### src/rtl/strided_read_driver_if.sv
// Signal bundle for strided_read_driver: job control, memory read port and output stream.
// The slave modport is the driver's view; master is the view of whoever drives it.
interface strided_read_driver_if #(
  parameter int unsigned ADDR_W = 8,
  parameter int unsigned DATA_W = 8
);

  logic              i_START;
  logic              i_STOP;
  logic              i_MODE;
  logic [ADDR_W-1:0] i_BASE;
  logic [ADDR_W-1:0] i_STRIDE;
  logic [ADDR_W-1:0] i_LENGTH;

  logic              o_MEM_RE;
  logic [ADDR_W-1:0] o_MEM_ADDR;
  logic [DATA_W-1:0] i_MEM_DATA;

  logic [DATA_W-1:0] o_DATA;
  logic              o_LAST;
  logic              o_VALID;
  logic              i_READY;

  logic              o_BUSY;
  logic              o_DONE;

  modport slave (
    input  i_START, i_STOP, i_MODE, i_BASE, i_STRIDE, i_LENGTH, i_MEM_DATA, i_READY,
    output o_MEM_RE, o_MEM_ADDR, o_DATA, o_LAST, o_VALID, o_BUSY, o_DONE
  );

  modport master (
    output i_START, i_STOP, i_MODE, i_BASE, i_STRIDE, i_LENGTH, i_MEM_DATA, i_READY,
    input  o_MEM_RE, o_MEM_ADDR, o_DATA, o_LAST, o_VALID, o_BUSY, o_DONE
  );

endinterface

### src/rtl/strided_read_driver.sv
// Strided memory read sequencer: issues BASE + k*STRIDE reads (one-shot or looping) and
// buffers the returned words in a credit-controlled first-word-fall-through FIFO.
module strided_read_driver #(
  parameter int unsigned ADDR_W     = 8,
  parameter int unsigned DATA_W     = 8,
  parameter int unsigned RD_LAT     = 1,
  parameter int unsigned FIFO_DEPTH = 4
) (
  input logic                  i_CLK,
  input logic                  i_RST,
  strided_read_driver_if.slave io_bus
);

  localparam int unsigned PTR_W = $clog2(FIFO_DEPTH);
  localparam int unsigned CNT_W = $clog2(FIFO_DEPTH + 1);

  typedef enum logic [1:0] {
    StIdle,
    StIssue,
    StDrain
  } state_e;

  state_e r_state;
  state_e w_state_nxt;

  // Job configuration, latched when a start is accepted.
  logic              r_mode;
  logic [ADDR_W-1:0] r_base;
  logic [ADDR_W-1:0] r_stride;
  logic [ADDR_W-1:0] r_length;

  // Address generator: current address and index within the pass.
  logic [ADDR_W-1:0] r_addr;
  logic [ADDR_W-1:0] r_k;

  // In-flight pipeline: one valid bit and last tag per outstanding read.
  logic [RD_LAT-1:0] r_pipe_vld;
  logic [RD_LAT-1:0] r_pipe_last;
  logic [CNT_W-1:0]  r_inflight;

  // Output FIFO; each entry holds {last, data}.
  logic [DATA_W:0]   r_mem [FIFO_DEPTH];
  logic [PTR_W-1:0]  r_wr_ptr;
  logic [PTR_W-1:0]  r_rd_ptr;
  logic [CNT_W-1:0]  r_count;

  logic              w_start;
  logic              w_issue;
  logic              w_done;
  logic              w_credit;
  logic              w_is_last;
  logic              w_push;
  logic              w_pop;
  logic              w_valid;
  logic              w_drained;
  logic [CNT_W-1:0]  w_occ;
  logic [DATA_W:0]   w_head;

  // Every read in flight already owns a FIFO slot, so the FIFO can never overflow.
  assign w_occ     = r_inflight + r_count;
  assign w_credit  = w_occ < CNT_W'(FIFO_DEPTH);
  assign w_is_last = r_k == (r_length - ADDR_W'(1));
  assign w_drained = (r_inflight == '0) && (r_count == '0);

  assign w_push  = r_pipe_vld[RD_LAT-1];
  assign w_valid = r_count != '0;
  assign w_pop   = w_valid & io_bus.i_READY;
  assign w_head  = r_mem[r_rd_ptr];

  always_ff @(posedge i_CLK) begin
    if (i_RST) begin
      r_state <= StIdle;
    end else begin
      r_state <= w_state_nxt;
    end
  end

  always_comb begin
    w_state_nxt = r_state;
    w_start     = 1'b0;
    w_issue     = 1'b0;
    w_done      = 1'b0;
    case (r_state)
      StIdle: begin
        if (io_bus.i_START) begin
          w_start     = 1'b1;
          w_state_nxt = (io_bus.i_LENGTH != '0) ? StIssue : StDrain;
        end
      end
      StIssue: begin
        // Stop takes priority over any read, including the final one of a pass.
        if (io_bus.i_STOP) begin
          w_state_nxt = StDrain;
        end else if (w_credit) begin
          w_issue = 1'b1;
          if (w_is_last && !r_mode) begin
            w_state_nxt = StDrain;
          end
        end
      end
      StDrain: begin
        if (w_drained) begin
          w_done      = 1'b1;
          w_state_nxt = StIdle;
        end
      end
      default: w_state_nxt = StIdle;
    endcase
  end

  always_ff @(posedge i_CLK) begin
    if (i_RST) begin
      r_mode      <= 1'b0;
      r_base      <= '0;
      r_stride    <= '0;
      r_length    <= '0;
      r_addr      <= '0;
      r_k         <= '0;
      r_pipe_vld  <= '0;
      r_pipe_last <= '0;
      r_inflight  <= '0;
      r_wr_ptr    <= '0;
      r_rd_ptr    <= '0;
      r_count     <= '0;
    end else begin
      if (w_start) begin
        r_mode   <= io_bus.i_MODE;
        r_base   <= io_bus.i_BASE;
        r_stride <= io_bus.i_STRIDE;
        r_length <= io_bus.i_LENGTH;
        r_addr   <= io_bus.i_BASE;
        r_k      <= '0;
      end else if (w_issue) begin
        if (w_is_last) begin
          r_addr <= r_base;
          r_k    <= '0;
        end else begin
          r_addr <= r_addr + r_stride;
          r_k    <= r_k + ADDR_W'(1);
        end
      end

      r_pipe_vld[0]  <= w_issue;
      r_pipe_last[0] <= w_issue & w_is_last;
      for (int i = 1; i < int'(RD_LAT); i++) begin
        r_pipe_vld[i]  <= r_pipe_vld[i-1];
        r_pipe_last[i] <= r_pipe_last[i-1];
      end
      r_inflight <= r_inflight + CNT_W'(w_issue) - CNT_W'(w_push);

      if (w_push) begin
        r_wr_ptr <= r_wr_ptr + PTR_W'(1);
      end
      if (w_pop) begin
        r_rd_ptr <= r_rd_ptr + PTR_W'(1);
      end
      r_count <= r_count + CNT_W'(w_push) - CNT_W'(w_pop);
    end
  end

  always_ff @(posedge i_CLK) begin
    if (w_push) begin
      r_mem[r_wr_ptr] <= {r_pipe_last[RD_LAT-1], io_bus.i_MEM_DATA};
    end
  end

  // Head fields are masked while empty so stale storage never shows on the outputs.
  assign io_bus.o_VALID    = w_valid;
  assign io_bus.o_DATA     = w_valid ? w_head[DATA_W-1:0] : '0;
  assign io_bus.o_LAST     = w_valid & w_head[DATA_W];
  assign io_bus.o_MEM_RE   = w_issue;
  assign io_bus.o_MEM_ADDR = w_issue ? r_addr : '0;
  assign io_bus.o_BUSY     = (r_state != StIdle) & ~w_done;
  assign io_bus.o_DONE     = w_done;

`ifndef SYNTHESIS
  a_no_push_when_full: assert property (@(posedge i_CLK) disable iff (i_RST)
    !(w_push && (r_count == CNT_W'(FIFO_DEPTH))));
`endif

endmodule

### src/flat_wrapper.sv
// flat-port wrapper written by rule: the top's interface ports become plain ports
module strided_read_driver_flat 
#(
  parameter int unsigned ADDR_W     = 8,
  parameter int unsigned DATA_W     = 8,
  parameter int unsigned RD_LAT     = 1,
  parameter int unsigned FIFO_DEPTH = 4
)
  (i_CLK, i_RST, io_bus_i_START, io_bus_i_STOP, io_bus_i_MODE, io_bus_i_BASE, io_bus_i_STRIDE, io_bus_i_LENGTH, io_bus_i_MEM_DATA, io_bus_i_READY, io_bus_o_MEM_RE, io_bus_o_MEM_ADDR, io_bus_o_DATA, io_bus_o_LAST, io_bus_o_VALID, io_bus_o_BUSY, io_bus_o_DONE);
  strided_read_driver_if #(.ADDR_W(ADDR_W), .DATA_W(DATA_W)) io_bus_i ();
  input logic i_CLK;
  input logic i_RST;
  input wire logic [$bits(io_bus_i.i_START)-1:0] io_bus_i_START;
  input wire logic [$bits(io_bus_i.i_STOP)-1:0] io_bus_i_STOP;
  input wire logic [$bits(io_bus_i.i_MODE)-1:0] io_bus_i_MODE;
  input wire logic [$bits(io_bus_i.i_BASE)-1:0] io_bus_i_BASE;
  input wire logic [$bits(io_bus_i.i_STRIDE)-1:0] io_bus_i_STRIDE;
  input wire logic [$bits(io_bus_i.i_LENGTH)-1:0] io_bus_i_LENGTH;
  input wire logic [$bits(io_bus_i.i_MEM_DATA)-1:0] io_bus_i_MEM_DATA;
  input wire logic [$bits(io_bus_i.i_READY)-1:0] io_bus_i_READY;
  output wire logic [$bits(io_bus_i.o_MEM_RE)-1:0] io_bus_o_MEM_RE;
  output wire logic [$bits(io_bus_i.o_MEM_ADDR)-1:0] io_bus_o_MEM_ADDR;
  output wire logic [$bits(io_bus_i.o_DATA)-1:0] io_bus_o_DATA;
  output wire logic [$bits(io_bus_i.o_LAST)-1:0] io_bus_o_LAST;
  output wire logic [$bits(io_bus_i.o_VALID)-1:0] io_bus_o_VALID;
  output wire logic [$bits(io_bus_i.o_BUSY)-1:0] io_bus_o_BUSY;
  output wire logic [$bits(io_bus_i.o_DONE)-1:0] io_bus_o_DONE;
  assign io_bus_i.i_START = io_bus_i_START;
  assign io_bus_i.i_STOP = io_bus_i_STOP;
  assign io_bus_i.i_MODE = io_bus_i_MODE;
  assign io_bus_i.i_BASE = io_bus_i_BASE;
  assign io_bus_i.i_STRIDE = io_bus_i_STRIDE;
  assign io_bus_i.i_LENGTH = io_bus_i_LENGTH;
  assign io_bus_i.i_MEM_DATA = io_bus_i_MEM_DATA;
  assign io_bus_i.i_READY = io_bus_i_READY;
  assign io_bus_o_MEM_RE = io_bus_i.o_MEM_RE;
  assign io_bus_o_MEM_ADDR = io_bus_i.o_MEM_ADDR;
  assign io_bus_o_DATA = io_bus_i.o_DATA;
  assign io_bus_o_LAST = io_bus_i.o_LAST;
  assign io_bus_o_VALID = io_bus_i.o_VALID;
  assign io_bus_o_BUSY = io_bus_i.o_BUSY;
  assign io_bus_o_DONE = io_bus_i.o_DONE;
  strided_read_driver #(.ADDR_W(ADDR_W), .DATA_W(DATA_W), .RD_LAT(RD_LAT), .FIFO_DEPTH(FIFO_DEPTH)) u_core (.i_CLK(i_CLK), .i_RST(i_RST), .io_bus(io_bus_i));
endmodule
### config.mk
export PLATFORM = asap7
export DESIGN_NAME = strided_read_driver_flat
export DESIGN_NICKNAME = d
export VERILOG_FILES = /design/src/rtl/strided_read_driver_if.sv /design/src/rtl/strided_read_driver.sv /design/src/flat_wrapper.sv
export SDC_FILE = /design/constraint.sdc
export NUM_CORES = 1
export LEC_CHECK = 0
export BUFFER_PORTS_ARGS = -buffer_cell BUFx3_ASAP7_75t_R
export CAP_MARGIN = 40
export CORE_AREA = 1 1 12.4 21
export CORNER = BC
export DETAILED_ROUTE_END_ITERATION = 7
export DIE_AREA = 0 0 13.4 22
export HOLD_SLACK_MARGIN = 2.0
export PLACE_DENSITY = 0.48
export REMOVE_ABC_BUFFERS = 1
export SLEW_MARGIN = 15
export SYNTH_ARGS = -nofsm -noshare
export SYNTH_HDL_FRONTEND = slang
export SYNTH_SLANG_ARGS = --single-unit
### constraint.sdc
# times in ps, capacitances in fF
create_clock -name i_CLK -period 300 [get_ports i_CLK]
set_input_delay 30 -clock i_CLK [delete_from_list [all_inputs] [get_ports i_CLK]]
set_output_delay 30 -clock i_CLK [all_outputs]
set_load 1 [all_outputs]
==> results of run 1 <==
power by group through the flow:
stage / clock network (mW) / logic [mW] / registers, mW
after floorplan: 0 / 0.535 / 0.712
after global placement: 0 / 0.669 / 0.712
after detailed placement: 0 / 0.672 / 0.712
after CTS: 0.315 / 0.683 / 0.693
after global routing: 0.330 / 0.711 / 0.699
final: 0.310 / 0.678 / 0.692
synth_stat cells, drive strengths merged, types with 3 or more instances:
master	number	area, um2
AO221	3	0.437
NAND3	3	0.612
DFFHQN	93	27.1
NOR2	38	3.32
OR2	10	0.904
BUF	34	2.96
AOI21	4	0.467
XOR2	10	1.60
OA21	32	3.27
AND3	21	1.91
FA	4	0.816
NAND2	67	5.86
MAJ	4	0.525
OAI21	4	0.467
OR3	24	2.17
AO21	29	2.54
OR4	5	0.525
XNOR2	27	4.36
OA211	42	4.90
AND4	5	0.554
AOI211	4	0.700
AND2	28	2.45
INV	49	2.19
cell families (layout without fill, tap and decap cells):
logic type / Yosys count / in the layout
AOI/OAI and AO/OA: 126 / 126
xor gates and xnor gates: 37 / 37
adders and majority gates: 8 / 8
buffers and inverters: 83 / 170
DFF: 93 / 93
and+or+nand+nor: 206 / 206
how the worst min path moves through the flow:
stage          depth (start not counted)                       endpoint                           from  slack, ps
6_report                               4  u_core.r_addr[0]$_SDFFE_PP0P_               io_bus_i_BASE[0]          6
5_1_grt                                4  u_core.r_addr[0]$_SDFFE_PP0P_               io_bus_i_BASE[0]          2
2_1_floorplan                          1   u_core.r_count[1]$_SDFF_PP0_                          i_RST         25
3_3_place_gp                           1  u_core.r_base[5]$_SDFFE_PP0P_  u_core.r_base[5]$_SDFFE_PP0P_         42
4_1_cts                                2   u_core.r_count[1]$_SDFF_PP0_                          i_RST          2
3_5_place_dp                           1  u_core.r_base[5]$_SDFFE_PP0P_  u_core.r_base[5]$_SDFFE_PP0P_         42
stage by stage:
stage	utilization [%]	setup WS [ps]	setup TNS [ps]
2_1_floorplan	-	-9.30	-9.30
3_3_place_gp	35.8	25.1	0
3_5_place_dp	35.8	21.2	0
4_1_cts	37.6	14.7	0
5_1_grt	37.8	3.94	0
6_report	37.8	16.5	0
per-layer routing:
layer,wire (um),global-route usage (%),up-vias
M7,0,0,-
M6,0,0,0
M5,25,1.68,0
M4,72,1.91,23
M3,767,13.7,121
M2,558,12.1,2667
M1,-,-,2005
critical path, cell delays in order (launching register included):
cell and delay [ps]:
DFFHQNx1 57, AOI211x1 24, OR3x1 33, NAND3x2 19, BUFx3 35, NOR2x1 14, BUFx3 16
sequential cells by signal, indices dropped and copies added (netlist names), 3 cells and up, named ones only:
register and count:
u_core.r_addr 8, u_core.r_base 8, u_core.r_count 3, u_core.r_inflight 3, u_core.r_k 8, u_core.r_length 8, u_core.r_mem 36, u_core.r_stride 8
placed cells by master (no fill, tap or decap), types with 9 or more instances in the layout:
master,n
AND2x2,28
AND3x1,16
AO21x1,29
BUFx2,36
BUFx3,70
BUFx4,9
DFFHQNx1,93
INVx1,47
NAND2x1,67
NOR2x1,38
OA211x2,42
OA21x2,32
OR2x2,9
OR3x1,21
XNOR2x2,25
XOR2x2,10
area by class of cell:
type,instances,area (um2),share of cell area [%]
clock buffers,13,1.57,1.86
clock inverters,3,0.306,0.363
inverters,49,2.19,2.59
multi-input cells,377,40.3,47.8
flip-flops and latches,93,27.1,32.1
well taps,146,4.26,5.04
repair buffers,105,8.68,10.3
==> impl_metrics.py, run 1 <==
metrics = {
    "run_status": {
        "status": "complete, no violations",
    },
    "die": {
        "core_region_area_um2": 224,
        "rows": 73,
        "start_util_pct": 32.5,
        "die-area_um2": 295,
        "fp.dieW_um": 13.4,
        "io_pins": 59,
        "die_h_um": 22,
    },
    "finish": {
        "drive_gt1_share_pct": 45.5,
        "diodes": 0,
        "fill_cells": 1092,
        "final_area_um2": 84.5,
        "final_cells": 786,
        "final_net_count": 677,
        "syn_to_final_growth_pct": 16.3,
    },
    "pwr": {
        "switchingPower_mw": 0.534,
        "clkPwrFrac_pct": 18.4,
        "power.density_mw_per_mm2": 19900,
        "p_comb_share_pct": 40.3,
        "irDropWorstVdd_mv": 4.20,
        "p_sw_share_pct": 31.8,
        "power_mw": 1.68,
        "p_int_mw": 1.15,
        "total_leakage_power_nw": 55.3,
        "p_seq_share_pct": 41.2,
    },
    "sta": {
        "finClkSkew_ps": 4.12,
        "finalMaxSlewViolations": 0,
        "hold_viol_final": 0,
        "rsz0062_at_grt": "false",
        "period_needed_ps": 284,
        "finalSetupViolCount": 0,
        "worst_pin_slew_ps": 130,
        "relSlewSlack_pct": 59.3,
        "hold_ws_ps": 5.54,
        "fmaxAchievable_mhz": 3530,
        "fin_crit_sh_pct": 94.5,
    },
    "flow_run": {
        "drv_cap": 0,
    },
    "drt": {
        "ant_nets": 0,
        "routed_wl_um": 1420,
        "drtIter0Drc": 70,
        "vias": 4816,
        "wl_per_cell_um": 1.81,
        "drt_first_pass_iters": 3,
        "drc_errors": 0,
        "via_per_inst": 6.13,
    },
    "global_route": {
        "grt_pass1_vias": 4813,
        "grt_max_degree": 37,
        "grt_overflow": 0,
        "grtUsageTotal_pct": 6.10,
        "grt_pass1_wl_um": 2290,
    },
    "critical_path": {
        "r2r_cells": 9,
        "critPathLaunchType": "register",
        "worst-setup-path-type": "register to primary output",
        "rrSetupSlack_ps": 25,
        "r2r_end": "u_core.r_inflight[2]$_SDFF_PP0_",
        "startpoint": "u_core.r_count[1]$_SDFF_PP0_",
        "setup.worst_path.end": "io_bus_o_MEM_ADDR[1]",
        "worstPathRequired_ps": 270,
        "r2r_start": "u_core.r_count[1]$_SDFF_PP0_",
        "cp_max_fo": 25,
        "cp_data_arrival_time_ps": 254,
        "endpoint_kind": "primary output",
    },
    "clocking": {
        "clk_root_buffer_cell": "BUFx4",
        "postCtsSetupBuffers": 0,
        "cts.sinks": 93,
        "h-tree-depth": 3,
        "cts_tree": "built",
        "postCtsResizedCells": 0,
        "hold_buffers": 30,
        "path_clk_slew_ps": 22,
        "clockBufferDepth": 2,
        "cts_buffers": 9,
        "clk_latency_ps": 50,
    },
    "place": {
        "dp.cells": 735,
        "hpwl_um": 1050,
        "postPlaceCellArea_um2": 80.0,
        "place_congestion": 0.528,
        "io_buffers": 58,
    },
    "synth": {
        "ys_ff_latch": 93,
        "synth_simple_gate_area_share_pct": 26.1,
        "ys_async_sr_fraction_pct": 0,
        "synthAdderAreaFrac_pct": 1.85,
        "synthDistinctLibCells": 44,
        "synth_compound_area_share_pct": 19.4,
        "synth_area_um2": 72.6,
        "yosysWarnings": 1,
        "synth-main-ff-cell": "DFFHQNx1",
        "synth-seq-area-share_pct": 37.3,
        "syn_area_per_cell_um2": 0.131,
        "synth_cells": 553,
        "synth_comb_area_leader": "simple AND/OR/NAND/NOR gates",
        "synthXorXnorAreaFrac_pct": 8.21,
    },
    "min_path": {
        "hold_path.class": "primary input to register",
    },
}
Note: power is estimated with default switching activity, not from simulation.
==> inputs of run 2 (changes only) <==
CAP_MARGIN = 30   (was 40)
CELL_PAD_IN_SITES_DETAIL_PLACEMENT = 1   (was not set)
CELL_PAD_IN_SITES_GLOBAL_PLACEMENT = 1   (was not set)
PLACE_DENSITY = 0.57   (was 0.48)
REMOVE_ABC_BUFFERS = not set   (was 1)
==> impl_metrics.py, run 2 (same netlist as run 1, synthesis figures left out) <==
metrics = {
    "critical_path": {
        "cp_data_arrival_time_ps": 258,
        "crit_top_cell": "BUFx3",
        "worstPathRequired_ps": 270,
        "crit_slowest_cell": "DFFHQNx2",
        "path_buf_inv": 3,
        "critPathLaunchType": "register",
        "cp_max_fo": 13,
        "worst-setup-path-type": "register to primary output",
        "endpoint_kind": "primary output",
        "r2r_end": "u_core.r_inflight[2]$_SDFF_PP0_",
        "rrSetupSlack_ps": 26,
        "critPathMaxStageDelay_ps": 55,
        "r2r_start": "u_core.r_count[1]$_SDFF_PP0_",
        "cp_cell_sequence": "AOI211x1, OR3x1, NAND3x2, INVx3, BUFx3, AND2x2, BUFx3",
        "critical_path.top_delay_family": "simple AND/OR/NAND/NOR gates",
        "r2r_cells": 10,
    },
    "clocking": {
        "cts_tree": "built",
        "h-tree-depth": 3,
        "cts.sinks": 93,
        "cts_buffers": 9,
        "path_clk_slew_ps": 22,
        "clk_latency_ps": 50,
        "clk_root_buffer_cell": "BUFx4",
        "clockBufferDepth": 2,
    },
    "global_route": {
        "grt_max_degree": 37,
        "grt_pass1_vias": 5015,
        "grtUsageTotal_pct": 6.51,
        "grt_pass1_wl_um": 2430,
        "grt_overflow": 0,
    },
    "place": {
        "pre_cts_ws_ps": 21.6,
        "place_congestion": 0.544,
        "hpwl_um": 1100,
        "io_buffers": 58,
    },
    "pwr": {
        "clkPwrFrac_pct": 18.3,
        "p_seq_share_pct": 41.2,
        "power_mw": 1.68,
        "p_int_mw": 1.14,
        "p_comb_share_pct": 40.5,
        "p_sw_share_pct": 32.3,
        "power.density_mw_per_mm2": 20000,
        "total_leakage_power_nw": 55.2,
        "irDropWorstVdd_mv": 4.01,
        "switchingPower_mw": 0.544,
    },
    "die": {
        "die_h_um": 22,
        "fp.dieW_um": 13.4,
        "core_region_area_um2": 224,
        "rows": 73,
        "io_pins": 59,
        "start_util_pct": 32.5,
        "die-area_um2": 295,
    },
    "drt": {
        "via_per_inst": 6.14,
        "drt_first_pass_iters": 3,
        "ant_nets": 0,
        "wl_per_cell_um": 1.92,
        "routed_wl_um": 1500,
        "vias": 4816,
        "drc_errors": 0,
        "drtIter0Drc": 49,
    },
    "sta": {
        "rsz0062_at_grt": "false",
        "worst_pin_slew_ps": 131,
        "finalSetupViolCount": 0,
        "hold_viol_final": 0,
        "tns_ps": 0,
        "relSlewSlack_pct": 59.0,
        "setup_ws_ps": 12.5,
        "fmaxAchievable_mhz": 3480,
        "finClkSkew_ps": 3.76,
        "finalMaxSlewViolations": 0,
        "period_needed_ps": 288,
        "fin_crit_sh_pct": 95.8,
        "hold_ws_ps": 5.34,
    },
    "min_path": {
        "hold_path.class": "primary input to register",
        "min_from": "io_bus_i_MEM_DATA[5]",
        "hold_end": "u_core.r_mem[1][5]$_DFFE_PP_",
        "hold_depth": 3,
    },
    "run_status": {
        "status": "complete, no violations",
    },
    "finish": {
        "layout_common_cells": "DFFHQNx1 (92), BUFx3 (69), NAND2x1 (67)",
        "drive_gt1_share_pct": 45.5,
        "largest_register_ffs": 36,
        "fill_cells": 1359,
        "final_net_count": 675,
        "regMostFlops": "u_core.r_mem",
        "diodes": 0,
        "final_util_pct": 37.7,
        "syn_to_final_growth_pct": 16.1,
        "layout_commonest_cell": "DFFHQNx1",
    },
    "synth": {
        "syn-num-nets": 595,
    },
    "flow_run": {
        "drv_cap": 0,
    },
}
[run 2: cell type report]
| cell class | count | area [um2] | share of cell area [%] |
|---|---|---|---|
| multi-input combinational | 377 | 40.3 | 47.8 |
| sequential | 93 | 27.1 | 32.2 |
| timing repair buffer | 103 | 8.51 | 10.1 |
| tap | 146 | 4.26 | 5.05 |
| inverter | 49 | 2.19 | 2.59 |
| clock buffer | 10 | 1.36 | 1.61 |
| clock inverter | 6 | 0.525 | 0.623 |
[run 2: power by group through the flow]
stage | registers [mW] | clock network (mW) | logic, mW
2_1_floorplan | 0.699 | 0 | 0.567
3_3_place_gp | 0.711 | 0 | 0.670
3_5_place_dp | 0.714 | 0 | 0.675
4_1_cts | 0.694 | 0.315 | 0.688
5_1_grt | 0.701 | 0.328 | 0.715
6_report | 0.693 | 0.308 | 0.681
[run 2: worst max-delay path by stage]
stage	end	from	cells past startpoint	slack (ps)
after floorplan	u_core.r_inflight[2]$_SDFF_PP0_	u_core.r_count[1]$_SDFF_PP0_	10	29
after global placement	u_core.r_inflight[2]$_SDFF_PP0_	u_core.r_count[1]$_SDFF_PP0_	10	26
after detailed placement	u_core.r_inflight[2]$_SDFF_PP0_	u_core.r_count[1]$_SDFF_PP0_	10	22
after CTS	io_bus_o_MEM_ADDR[0]	u_core.r_count[1]$_SDFF_PP0_	6	6
after global routing	io_bus_o_MEM_ADDR[7]	u_core.r_count[1]$_SDFF_PP0_	7	0.9
final	io_bus_o_MEM_ADDR[3]	u_core.r_count[1]$_SDFF_PP0_	7	12
[run 2: tightest hold or removal path: stages]
cell	delay, ps
BUFx2	11
BUFx3	13
AO21x1	15
[run 2: layer usage]
layer	wire length (um)	GRT usage [%]	up-vias
M1	-	-	2002
M2	569	12.5	2658
M3	829	14.9	128
M4	65	1.83	28
M5	38	2.05	0
M6	0	0	0
M7	0	0	-
[run 2: repair_timing]
item,4_1_cts,5_1_grt
resized for setup,0,1
hold buffers,33,1
setup buffers,0,0
setup endpoints to repair,0,6
hold endpoints to repair,49,1
[run 2: stage by stage]
step | cell area, um2 | instances
global placement | 79.9 | 734
finish | 84.3 | 784
global route | 84.3 | 784
detailed placement | 79.9 | 734
floorplan | 72.6 | 553
CTS | 84.2 | 783
==> inputs of run 3 (changes only) <==
CORE_AREA = 1 1 10.5 17.8   (was 1 1 12.4 21)
DIE_AREA = 0 0 11.5 18.8   (was 0 0 13.4 22)
PLACE_DENSITY = 0.77   (was 0.57)
==> impl_metrics.py, run 3 (same netlist as run 1, synthesis figures left out) <==
metrics = {
    "place": {
        "io_buffers": 58,
        "hpwl_um": 1060,
        "place_congestion": 0.550,
    },
    "die": {
        "rows": 61,
        "start_util_pct": 46.7,
        "die_h_um": 18.8,
        "core_region_area_um2": 156,
        "io_pins": 59,
        "fp.dieW_um": 11.5,
        "die-area_um2": 216,
    },
    "clocking": {
        "clk_latency_ps": 50,
        "h-tree-depth": 3,
        "cts_buffers": 9,
        "hold_buffers": 30,
        "path_clk_slew_ps": 23,
        "clockBufferDepth": 2,
        "cts_tree": "built",
        "clk_root_buffer_cell": "BUFx4",
        "postCtsResizedCells": 0,
        "cts.sinks": 93,
        "postCtsSetupBuffers": 0,
    },
    "critical_path": {
        "endpoint_kind": "primary output",
        "cp_cell_sequence": "AOI211x1, OR3x1, NAND3x2, BUFx3, NOR2x1, BUFx3",
        "crit_top_cell": "BUFx3",
        "path_buf_inv": 2,
        "worstPathRequired_ps": 270,
        "r2r_cells": 9,
        "critical_path.top_delay_family": "simple AND/OR/NAND/NOR gates",
        "critPathLaunchType": "register",
        "critPathMaxStageDelay_ps": 57,
        "crit_slowest_cell": "DFFHQNx1",
        "cp_max_fo": 25,
        "worst-setup-path-type": "register to primary output",
        "crit_cells": 6,
        "cp_data_arrival_time_ps": 253,
    },
    "sta": {
        "finalMaxSlewViolations": 0,
        "worst_pin_slew_ps": 134,
        "rsz0062_at_grt": "false",
        "hold_viol_final": 0,
        "relSlewSlack_pct": 58.0,
        "tns_ps": 0,
        "finalSetupViolCount": 0,
        "fin_crit_sh_pct": 94.4,
        "finClkSkew_ps": 4.30,
        "period_needed_ps": 283,
        "fmaxAchievable_mhz": 3530,
    },
    "global_route": {
        "grtUsageTotal_pct": 8.50,
        "grt_max_degree": 37,
        "grt_pass1_vias": 5142,
        "grt_pass1_wl_um": 2400,
        "grt_overflow": 0,
    },
    "finish": {
        "final_net_count": 671,
        "syn_to_final_growth_pct": 14.8,
        "drive_gt1_share_pct": 45.0,
        "regMostFlops": "u_core.r_mem",
        "largest_register_ffs": 36,
        "diodes": 0,
        "layout_common_cells": "DFFHQNx1 (93), BUFx3 (68), NAND2x1 (67)",
        "layout_commonest_cell": "DFFHQNx1",
        "fill_cells": 1107,
    },
    "run_status": {
        "status": "complete, no violations",
    },
    "drt": {
        "drc_errors": 0,
        "via_per_inst": 6.39,
        "ant_nets": 0,
        "routed_wl_um": 1450,
        "drtIter0Drc": 161,
        "drt_first_pass_iters": 4,
        "vias": 4832,
        "wl_per_cell_um": 1.91,
    },
    "synth": {
        "syn-num-nets": 595,
    },
    "min_path": {
        "hold_depth": 3,
        "hold_path.class": "primary input to register",
    },
    "pwr": {
        "irDropWorstVdd_mv": 5.01,
        "power.density_mw_per_mm2": 19900,
        "total_leakage_power_nw": 54.8,
        "power_mw": 1.66,
    },
    "flow_run": {
        "drv_cap": 0,
    },
}
==> run 3: report_power, final <==
group | switching (mW) | leakage (nW) | internal, mW
Clock | 0.177 | 1.36 | 0.113
Sequential | 0.0899 | 15.1 | 0.603
Combinational | 0.275 | 38.4 | 0.403
Total | 0.542 | 54.8 | 1.12
==> run 3: worst register-to-register path, stage by stage (launching register included) <==
cell and delay (ps):
DFFHQNx1 57, AOI211x1 25, OR3x1 33, NAND3x2 19, BUFx3 32, AND2x2 26, FAx1 16, XNOR2x2 25
XNOR2x2 20, AND2x2 14
==> run 3: through the flow <==
| step | std cells | instance area, um2 | utilization [%] | hold WS (ps) | setup slack (ps) |
|---|---|---|---|---|---|
| after floorplan | 553 | 72.6 | - | 33.6 | 29.0 |
| after global placement | 709 | 79.2 | 50.9 | 41.6 | 27.0 |
| after global routing | 756 | 83.4 | 53.6 | 2.93 | 4.26 |
| final | 756 | 83.4 | 53.6 | 5.83 | 16.9 |
| after CTS | 755 | 83.3 | 53.5 | 2.17 | 15.6 |
| after detailed placement | 709 | 79.2 | 50.9 | 41.8 | 22.2 |
==> run 3: final timing paths <==
kind                                       from                         endpoint  slack (ps)
setup / recovery   u_core.r_count[1]$_SDFF_PP0_             io_bus_o_MEM_ADDR[0]          17
hold / removal             io_bus_i_MEM_DATA[6]     u_core.r_mem[1][6]$_DFFE_PP_           6
setup reg to reg   u_core.r_count[1]$_SDFF_PP0_  u_core.r_inflight[2]$_SDFF_PP0_          26
hold reg to reg   u_core.r_base[5]$_SDFFE_PP0P_    u_core.r_base[5]$_SDFFE_PP0P_          42
==> run 3: area by class of cell <==
class | count | area [um2] | area share (%)
multi-input combinational | 377 | 40.3 | 48.4
sequential | 93 | 27.1 | 32.5
timing repair buffer | 99 | 8.21 | 9.85
tap | 122 | 3.56 | 4.27
inverter | 49 | 2.19 | 2.62
clock buffer | 11 | 1.22 | 1.47
clock inverter | 5 | 0.714 | 0.857
==> run 3: routing by layer <==
layer | routed length (um) | vias to the layer above | track usage, %
M7 | 0 | - | 0
M6 | 0 | 0 | 0
M2 | 508 | 2675 | 16.3
M1 | - | 1994 | -
M5 | 34 | 0 | 1.96
M4 | 77 | 31 | 2.21
M3 | 827 | 132 | 20.4
